**src/rtl/bus_pkg.sv**
```systemverilog
// Shared types and helpers for the broadcast-bus arbiter.
package bus_pkg;

    localparam int ID_W    = 8;
    localparam int PKT_MAX = 64;
    localparam logic [ID_W-1:0] BROADCAST_ID = 8'hFF;

    typedef enum logic [1:0] {
        IDLE    = 2'd0,
        GRANT   = 2'd1,
        DELIVER = 2'd2
    } state_t;

    // Header id sits in the top ID_W bits of a pkt_w-wide packet.
    function automatic logic [ID_W-1:0] get_dest(input logic [PKT_MAX-1:0] pkt,
                                                 input int unsigned pkt_w);
        return pkt[pkt_w-1 -: ID_W];
    endfunction

endpackage

```
**src/rtl/rr_picker.sv**
```systemverilog
// Combinational round-robin picker: first requester after last_grant, wrapping.
module rr_picker
    import bus_pkg::*;
#(
    parameter int N     = 4,
    parameter int IDX_W = (N > 1) ? $clog2(N) : 1
) (
    input  logic [N-1:0]     req,
    input  logic [IDX_W-1:0] last_grant,
    output logic             valid,
    output logic [N-1:0]     gnt,
    output logic [IDX_W-1:0] index
);

    always_comb begin
        valid = 1'b0;
        gnt   = '0;
        index = '0;
        for (int k = 1; k <= N; k++) begin
            int c;
            c = int'(last_grant) + k;
            if (c >= N) c = c - N;
            if (!valid && req[c]) begin
                valid  = 1'b1;
                gnt[c] = 1'b1;
                index  = IDX_W'(c);
            end
        end
    end

endmodule

```
**src/rtl/bus_rr_arbiter.sv**
```systemverilog
// Round-robin bus arbiter: pop one FIFO head, decode its destination, push it out.
module bus_rr_arbiter
    import bus_pkg::*;
#(
    parameter int              DRVRS     = 4,
    parameter int              PCKG_SZ   = 16,
    parameter logic [ID_W-1:0] BROADCAST = BROADCAST_ID
) (
    input  logic                       clk,
    input  logic                       rst,
    input  logic [DRVRS-1:0]           pndng,
    input  logic [DRVRS*PCKG_SZ-1:0]   d_pop,
    output logic [DRVRS-1:0]           pop,
    output logic [DRVRS-1:0]           push,
    output logic [PCKG_SZ-1:0]         d_push,
    output logic                       busy,
    output logic                       drop_err
);

    localparam int IDX_W = (DRVRS > 1) ? $clog2(DRVRS) : 1;

    state_t              state;
    logic [PCKG_SZ-1:0]  pkt;
    logic [IDX_W-1:0]    src;
    logic [IDX_W-1:0]    last_grant;

    logic                pick_vld;
    logic [DRVRS-1:0]    pick_gnt;
    logic [IDX_W-1:0]    pick_idx;
    logic [PCKG_SZ-1:0]  head;

    logic [ID_W-1:0]     dest;
    logic [DRVRS-1:0]    mask;
    logic                bad;

    rr_picker #(.N(DRVRS), .IDX_W(IDX_W)) u_pick (
        .req        (pndng),
        .last_grant (last_grant),
        .valid      (pick_vld),
        .gnt        (pick_gnt),
        .index      (pick_idx)
    );

    always_comb begin
        head = d_pop[pick_idx*PCKG_SZ +: PCKG_SZ];
    end

    // Destination decode of the latched packet, used on the GRANT exit edge.
    always_comb begin
        dest = get_dest(PKT_MAX'(pkt), PCKG_SZ);
        mask = '0;
        bad  = 1'b0;
        if (dest == BROADCAST) begin
            mask      = '1;
            mask[src] = 1'b0;
        end else if (int'(dest) < DRVRS) begin
            mask[dest[IDX_W-1:0]] = 1'b1;
        end else begin
            bad = 1'b1;
        end
    end

    always_ff @(posedge clk or negedge rst) begin
        if (!rst) begin
            state      <= IDLE;
            pkt        <= '0;
            src        <= '0;
            last_grant <= IDX_W'(DRVRS-1);
            pop        <= '0;
            push       <= '0;
            d_push     <= '0;
            busy       <= 1'b0;
            drop_err   <= 1'b0;
        end else begin
            case (state)
                IDLE: begin
                    if (pick_vld) begin
                        pkt        <= head;
                        src        <= pick_idx;
                        last_grant <= pick_idx;
                        pop        <= pick_gnt;
                        busy       <= 1'b1;
                        state      <= GRANT;
                    end
                end
                GRANT: begin
                    pop      <= '0;
                    push     <= mask;
                    d_push   <= pkt;
                    drop_err <= bad;
                    state    <= DELIVER;
                end
                DELIVER: begin
                    push     <= '0;
                    drop_err <= 1'b0;
                    busy     <= 1'b0;
                    state    <= IDLE;
                end
                default: begin
                    pop   <= '0;
                    push  <= '0;
                    busy  <= 1'b0;
                    state <= IDLE;
                end
            endcase
        end
    end

endmodule

```
**config.mk**
```make
export PLATFORM = ihp-sg13g2
export DESIGN_NAME = bus_rr_arbiter
export DESIGN_NICKNAME = d
export VERILOG_FILES = /design/src/rtl/bus_pkg.sv /design/src/rtl/rr_picker.sv /design/src/rtl/bus_rr_arbiter.sv
export SDC_FILE = /design/constraint.sdc
export NUM_CORES = 1
export LEC_CHECK = 0
export BUFFER_PORTS_ARGS = -buffer_cell sg13g2_buf_2
export CORE_ASPECT_RATIO = 2
export CORE_MARGIN = 25
export CORE_UTILIZATION = 49
export CTS_CLUSTER_DIAMETER = 80
export DETAILED_ROUTE_END_ITERATION = 7
export GPL_TIMING_DRIVEN = 0
export PLACE_DENSITY = 0.78
export SLEW_MARGIN = 15
export SYNTH_ARGS = -nofsm -noshare
export SYNTH_HDL_FRONTEND = slang
export SYNTH_SLANG_ARGS = --single-unit
```
**constraint.sdc**
```tcl
create_clock -name clk -period 1.3 [get_ports clk]
set_clock_uncertainty 0.05 [all_clocks]
set_input_delay 0.13 -clock clk [delete_from_list [all_inputs] [get_ports clk]]
set_output_delay 0.13 -clock clk [all_outputs]
set_load 0.02 [all_outputs]
```
==> impl_metrics.toml, run 1 <==
[outcome]
outcome = "complete, but fails checks"
violations = "setup timing"

[worst_setup_path]
path_class = "flip-flop to flip-flop"
cpPeakStageDelay_ps = 250
crit_path_max_fanout = 8
cp_data_required_time_ps = 1280
end_kind = "flip-flop"
crit_path_start_kind = "flip-flop"
arrival_ps = 1410
critPathSlowestCell = "mux2_2"
cp_cell_sequence = "buf_2 -> mux2_2 -> buf_8 -> buf_16 -> and3_1 -> a221oi_1 -> a21o_1 -> nand4_1"

[logic_synthesis]
ys_seq_area_share_pct = 40.34
netlist_top_cells_count = "nand4_1 (52), dfrbpq_1 (48), o21ai_1 (35), a221oi_1 (33), nand2_1 (30)"
synthSimpleGateAreaFrac_pct = 23.31
syn_area_per_cell_sq_um = 15.50
muxShareOfSynthArea_pct = 5.291
synth_top_area_share_pct = 40.34
ys_ff_latch = 48
synthesis.area_sq_um = 5830
synth_comb_area_leader = "simple AND/OR/NAND/NOR gates"
synth.most_common_cell = "nand4_1"
synthXorXnorAreaFrac_pct = 0
synth_cell_type_count = 28
syn_nets = 446
synth_area_leaders = "dfrbpq_1 (40%), nand4_1 (9.7%), a221oi_1 (8.2%)"
netlist_instances = 376
synth_warnings = 1
synth_compound_area_share_pct = 20.69
synthFlopType = "dfrbpq_1"
synth_top_cell_by_area = "dfrbpq_1"

[layout]
diodes = 0
drive_gt1_share_pct = 31.09
area_delta_synth_final_pct = 36.63
finalNetCount = 622

[clocking]
clockBufferDepth = 2
cts_sinks = 48
clk_pin_slew_ps = 30
numCtsBuffers = 9
htreeDepth = 3
cts_tree = "built"
postCtsHoldBufs = 0
cts_root_buf = "buf_8"
clkLatencyLatePin_ps = 170

[global_route]
grt_use_metal4_pct = 2.555
grt_max_degree = 9
grt_pass1_vias = 3482
grt_pass1_wl_um = 25440
grt_overflow = 0
top_usage_layer = "Metal2"
grtUsagemetal3_pct = 10.73
gr-usage-metal2_pct = 25.33
track_usage_pct = 9.180
antenna_found_initial = 0

[drt]
vias = 3854
wl_metal4_um = 2403
dr.pass1.iters = 4
avgViaCountPerCell = 7.007
wl_metal3_um = 6369
wl_per_cell_um = 32.30
drt_iter0_drc = 506
wl_metal2_um = 8981
antenna_left = 0
wirelength_um = 17770
drc = 0

[die]
ios = 96
start_util_pct = 50.52
die_w_um = 127.1
taps = 0
die_height_um = 204.3
rows = 40
die_area_sq_um = 25970
core_area_sq_um = 11540

[placed_design]
io_buffers = 93
dp_hpwl_um = 14310
gp_congestion = 0.5794
place_ws_ps = -575.9

[run]
cap_viol_max_count = 0

[timing]
maxSlewViolCount = 0
tightest_slew_ps = 250.6
setup_viol = 18
slew_headroom_pct = 90.00
rsz0062_at_grt = "true"
max_freq_ghz = 0.6983
finalHoldViolCount = 0
timing.final.ws_setup_ps = -131.9
fin_crit_sh_pct = 110.1
fin_crit_ps = 1432
drv_fanout = 0

[power_and_ir_drop]
total_power_mw = 7.793
ir_drop_mv = 12.41
powerDensity_nw_per_um2 = 978.3
p_leak_nw = 290.4

[hold_path]
hold_class = "primary input to flip-flop"
## through the flow
step / setup TNS [ps] / instance area, sq um / utilization, % / instances / hold slack, ps
2_1_floorplan: 0 / 5830 / - / 376 / 177.0
3_3_place_gp: -994.7 / 6673 / 57.83 / 469 / 220.2
3_5_place_dp: -10770 / 6993 / 60.60 / 513 / 224.8
4_1_cts: -936.2 / 7764 / 67.28 / 542 / 116.5
5_1_grt: -2563 / 7965 / 69.03 / 550 / 134.9
6_report: -1481 / 7965 / 69.03 / 550 / 131.5
## state kept, by name, summed over array words and instances (netlist names)
register and count:
busy 1, pkt 16, push 4, state 2, last_grant 2, src 2
d_push 16, pop 4, drop_err 1
## what timing repair did
item	CTS	global route
endpoints found under the setup margin	33	32
setup buffers	22	9
cloned	0	0
gates resized for setup	72	17
pin swaps	38	29
## report_power, final
part	total, mW	switching (mW)	internal (mW)
Combinational	3.71	1.89	1.82
Sequential	3.24	0.304	2.93
Clock	0.843	0.335	0.508
## layout make-up
class | count | area [sq um]
plain buffers | 38 | 571.5
clock buffers | 9 | 212.3
fillers | 558 | 3574
inverters | 28 | 168.7
multi-input cells | 260 | 2894
flip-flops and latches | 48 | 2355
repair buffers | 167 | 1764
## routing by layer
layer	vias to the layer above	part of all wire (%)
Metal5	-	0.068
Metal4	3	14
Metal3	289	36
Metal2	1758	51
Metal1	1804	-
## worst max-delay path, delay by kind of cell (launching register included)
family                 cells  cell delay, ps
AOI/OAI and AO/OA          2             330
buffers and inverters      3             260
muxes                      1             250
DFF                        1             200
and+or+nand+nor            2             190
## cells by family after synthesis
family / Yosys count
buffers and inverters: 68
flip-flops: 48
multiplexers: 17
AO/OA/AOI/OAI: 103
AND/OR/NAND/NOR: 140
## final timing paths
kind / from / endpoint / slack [ps] / cells past startpoint
worst min-delay path: d_pop[28] / pkt[12] / 130 / 3
worst max register to register: last_grant[1] / pkt[8] / -130 / 8
min in group asynchronous: rst / state[1] / 280 / 2
worst max-delay path: last_grant[1] / pkt[8] / -130 / 8
worst min register to register: d_push[8] / d_push[8] / 230 / 2
max in group asynchronous: rst / state[0] / 390 / 4
## cell usage in the layout, fill, tap and decap left out, drive strengths merged, types with 8 or more instances in the layout
cell,count
nor2b,18
nor2,12
o21ai,35
mux2,17
a21o,21
dfrbpq,48
a221oi,33
nand4,52
a21oi,8
buf,214
inv,28
and3,16
nand2,31
Note: power is estimated with default switching activity, not from simulation.
==> run 2, diff against run 1 <==
Settings changed: RECOVER_POWER from default to 25.
==> impl_metrics.toml, run 2 (synthesis results as in run 1) <==
[global_route]
grt_max_degree = 9
grt_pass1_vias = 3482
grt_pass1_wl_um = 25440
antenna_found_initial = 0
track_usage_pct = 9.180
grt_overflow = 0

[die]
die_area_sq_um = 25970
start_util_pct = 50.52
ios = 96
core_area_sq_um = 11540
die_w_um = 127.1
rows = 40
die_height_um = 204.3
taps = 0

[clocking]
numCtsBuffers = 9
cts_tree = "built"
clk_pin_slew_ps = 30
clkLatencyLatePin_ps = 170
cts_sinks = 48
cts_root_buf = "buf_8"
clockBufferDepth = 2
htreeDepth = 3

[timing]
fin_crit_ps = 1429
slew_headroom_pct = 90.65
setup_viol = 18
finalHoldViolCount = 0
timing.final.ws_setup_ps = -129.3
fin_hold_ws_ps = 129.4
max_freq_ghz = 0.6997
fin_crit_sh_pct = 109.9
rsz0062_at_grt = "true"
drv_fanout = 0
tightest_slew_ps = 234.3
maxSlewViolCount = 0

[drt]
vias = 3849
dr.pass1.iters = 4
avgViaCountPerCell = 6.998
wl_metal2_um = 8779
drt_iter0_drc = 489
drc = 0
antenna_left = 0
wirelength_um = 17700
wl_metal4_um = 2550
wl_metal3_um = 6332
wl_per_cell_um = 32.19

[hold_path]
min_path_cells = 3
hold_class = "primary input to flip-flop"
hp-start = "d_pop[28]"
worstHoldEndpoint = "pkt[12]"

[worst_setup_path]
reg2reg_from = "last_grant[1]"
cp_cell_sequence = "buf_2 -> mux2_2 -> buf_8 -> buf_16 -> and3_1 -> a221oi_1 -> a21o_1 -> nand4_1"
crit_path_max_fanout = 8
critPathSlowestCell = "mux2_2"
critPathTopFamily = "compound AO/OA/AOI/OAI gates"
path_depth = 8
rr_endpoint = "pkt[8]"
end_kind = "flip-flop"
cpPeakStageDelay_ps = 250
crit_path_start_kind = "flip-flop"
r2r.worst_path.cells = 8
path_buf_inv = 3
path_class = "flip-flop to flip-flop"
arrival_ps = 1410
cp_data_required_time_ps = 1280
r2r_setup_slack_ps = -130

[layout]
diodes = 0
drive_gt1_share_pct = 28.18
top_regs = "d_push x16, pkt x16"
area_delta_synth_final_pct = 36.13
finalNonFillerCells = 550
final_cell_mix = "buf_2 (98), buf_1 (72), nand4_1 (52)"
finalNetCount = 622
final_common_cell = "buf_2"

[power_and_ir_drop]
internal-power_mw = 5.235
clkPwrFrac_pct = 10.9
seqPwrFrac_pct = 41.7
ir_drop_mv = 12.43
power_frac_comb_pct = 47.4
power_switching_mw = 2.517
sw_frac_of_total_pct = 32.47
powerDensity_nw_per_um2 = 976.8
p_leak_nw = 290.3

[placed_design]
io_buffers = 93
dp.cells = 513
gp_congestion = 0.5794
dp_hpwl_um = 14310

[run]
cap_viol_max_count = 0

[outcome]
violations = "setup timing"
outcome = "complete, but fails checks"
[run 2: changes by cell type in the layout (fill, tap and decap cells not counted)]
cell | previous run | this run
buf_1 | 56 | 72
buf_2 | 114 | 98
[run 2: tightest hold or removal path: cells and delay by family]
family	cells	cell delay, ps
AND/OR/NAND/NOR	2	120
buffers and inverters	1	60
[run 2: what timing repair did]
action                                  4_1_cts  5_1_grt
setup buffers                                22        9
hold buffers                                  0        0
endpoints found under the setup margin       33       32
pin swaps                                    38       29
resized for setup                            72       17
[run 2: power by group through the flow]
stage	sequential, mW	combinational, mW	clock, mW
floorplan	3.33	1.69	0
global placement	3.21	2.63	0
detailed placement	3.24	2.91	0
CTS	3.23	3.47	0.860
global route	3.29	3.93	0.917
finish	3.24	3.67	0.845
[run 2: worst max-delay path by stage]
stage	from	end	slack [ps]
floorplan	last_grant[1]	pkt[10]	90
global placement	pndng[0]	pkt[14]	-110
detailed placement	last_grant[1]	pkt[14]	-580
CTS	last_grant[1]	pkt[14]	-100
global route	last_grant[1]	pkt[11]	-180
finish	last_grant[1]	pkt[8]	-130
[run 2: area by class of cell]
type,instances,area (sq um)
buffer,38,571.5
clock buffer,9,212.3
fill,564,3603
timing repair buffer,167,1735
inverter,28,168.7
sequential,48,2355
multi-input combinational,260,2894
[run 2: metrics by stage]
| stage | worst slack, ps | util (%) | TNS (ps) | total power [mW] | cell area [sq um] |
|---|---|---|---|---|---|
| 3_5_place_dp | -575.9 | 60.60 | -10770 | 6.150 | 6993 |
| 2_1_floorplan | 85.38 | - | 0 | 5.027 | 5830 |
| 5_1_grt | -176.7 | 68.77 | -2563 | 8.131 | 7936 |
| 6_report | -129.3 | 68.77 | -1495 | 7.752 | 7936 |
| 4_1_cts | -104.8 | 67.28 | -936.2 | 7.559 | 7764 |
| 3_3_place_gp | -110.2 | 57.83 | -994.7 | 5.840 | 6673 |
[run 2: per-layer routing]
metal / global-route usage, % / part of all wire [%]
Metal2: 25.33 / 50
Metal4: 2.555 / 14
Metal5: 0 / 0.23
Metal3: 10.73 / 36
==> run 3, diff against run 2 <==
Settings changed: SETUP_SLACK_MARGIN from default to 0.1.
==> impl_metrics.toml, run 3 (synthesis results as in run 1) <==
[power_and_ir_drop]
total_power_mw = 8.320
seqPwrFrac_pct = 39.1
ir_drop_mv = 9.056
clkPwrFrac_pct = 11.2
internal-power_mw = 5.661
powerDensity_nw_per_um2 = 1008
p_leak_nw = 283.4
sw_frac_of_total_pct = 31.95
power_frac_comb_pct = 49.8
power_switching_mw = 2.658

[timing]
setup_viol = 18
slew_headroom_pct = 90.89
fin_crit_sh_pct = 110.5
drv_fanout = 0
rsz0062_at_grt = "true"
tightest_slew_ps = 228.5
fin_setup_tns_ps = -1684
finalHoldViolCount = 0
timing.final.ws_setup_ps = -136.3
maxSlewViolCount = 0
max_freq_ghz = 0.6963
fin_crit_ps = 1436

[clocking]
cts_sinks = 48
htreeDepth = 3
clk_pin_slew_ps = 30
clockBufferDepth = 2
numCtsBuffers = 9
cts_tree = "built"
cts_root_buf = "buf_8"
clkLatencyLatePin_ps = 170

[layout]
diodes = 0
drive_gt1_share_pct = 33.27
final_area_sq_um = 8256
seqCellArea_sq_um = 2359
fillCellCount = 513
multi_input_area_sq_um = 2914
final_cell_mix = "buf_2 (113), nand4_1 (52), buf_1 (51)"
top_regs = "d_push x16, pkt x16"
area_delta_synth_final_pct = 41.61
finalNetCount = 621
final_common_cell = "buf_2"
finalNonFillerCells = 556

[global_route]
grt_pass1_vias = 3618
grt_max_degree = 9
grt_overflow = 0
track_usage_pct = 9.556
grt_pass1_wl_um = 26690
antenna_found_initial = 0

[placed_design]
gp_congestion = 0.5829
dpl_cell_area_sq_um = 6996
dp.cells = 513
io_buffers = 93
dp_hpwl_um = 14430

[drt]
wirelength_um = 18330
dr.pass1.iters = 5
drt_iter0_drc = 495
drc = 0
avgViaCountPerCell = 7.155
wl_per_cell_um = 32.96
vias = 3978
antenna_left = 0

[worst_setup_path]
crit_path_start_kind = "flip-flop"
crit_path_max_fanout = 8
cp_data_required_time_ps = 1280
path_class = "flip-flop to flip-flop"
end_kind = "flip-flop"
arrival_ps = 1420

[die]
die_w_um = 127.1
ios = 96
start_util_pct = 50.52
die_height_um = 204.3
taps = 0
core_area_sq_um = 11540
rows = 40
die_area_sq_um = 25970

[outcome]
outcome = "complete, but fails checks"
violations = "setup timing"

[hold_path]
hold_class = "primary input to flip-flop"

[run]
cap_viol_max_count = 0
run 3: cell count changes in the layout (fill, tap and decap cells not counted), sizes merged:
cell	change
buf	+6
run 3: cell type report:
class	count	area share, %
buffer	40	8.066
clock buffer	16	3.187
inverter	28	2.022
multi-input combinational	260	35.30
sequential	48	28.57
timing repair buffer	164	22.86
run 3: critical path: stages (launching register included):
cell,delay [ps]
dfrbpq_2,200
buf_8,80
buf_16,70
nand2b_2,110
a22oi_1,140
buf_1,120
nand2_2,120
buf_8,120
buf_8,80
nand4_1,60
nand4_1,130
run 3: final timing paths:
check	to	startpoint	slack (ps)	depth (start not counted)
setup / recovery	pkt[11]	last_grant[1]	-140	10
hold / removal	pkt[9]	d_pop[9]	120	3
setup reg to reg	pkt[11]	last_grant[1]	-140	10
hold reg to reg	d_push[8]	d_push[8]	230	2
max in group asynchronous	d_push[4]	rst	410	4
min in group asynchronous	last_grant[0]	rst	310	2
run 3: metrics by stage:
stage	hold slack [ps]	setup slack, ps	util [%]
floorplan	177.0	108.5	-
global placement	220.4	-101.5	57.86
detailed placement	224.9	-559.9	60.63
CTS	118.2	-87.45	69.87
global route	112.2	-204.8	71.54
finish	124.3	-136.3	71.54
run 3: metal layers:
metal	routed length (um)	up-vias	part of all wire (%)	global-route usage [%]
Metal4	2730	8	15	2.253
Metal2	8787	1830	48	26.40
Metal3	6781	338	37	11.47
Metal5	27	-	0.15	0
Metal1	-	1802	-	-
run 3: timing repair:
action,in CTS,in global routing
setup buffers,22,5
endpoints found under the setup margin,39,33
hold buffers,0,0
resized for setup,97,23
pin swaps,37,32
endpoints found under the hold margin,0,0
run 3: power groups by stage:
stage | combinational [mW] | clock, mW | sequential, mW
floorplan | 1.70 | 0 | 3.34
detailed placement | 2.93 | 0 | 3.24
global route | 4.41 | 0.993 | 3.31
finish | 4.14 | 0.929 | 3.25
global placement | 2.63 | 0 | 3.21
CTS | 3.82 | 0.941 | 3.24
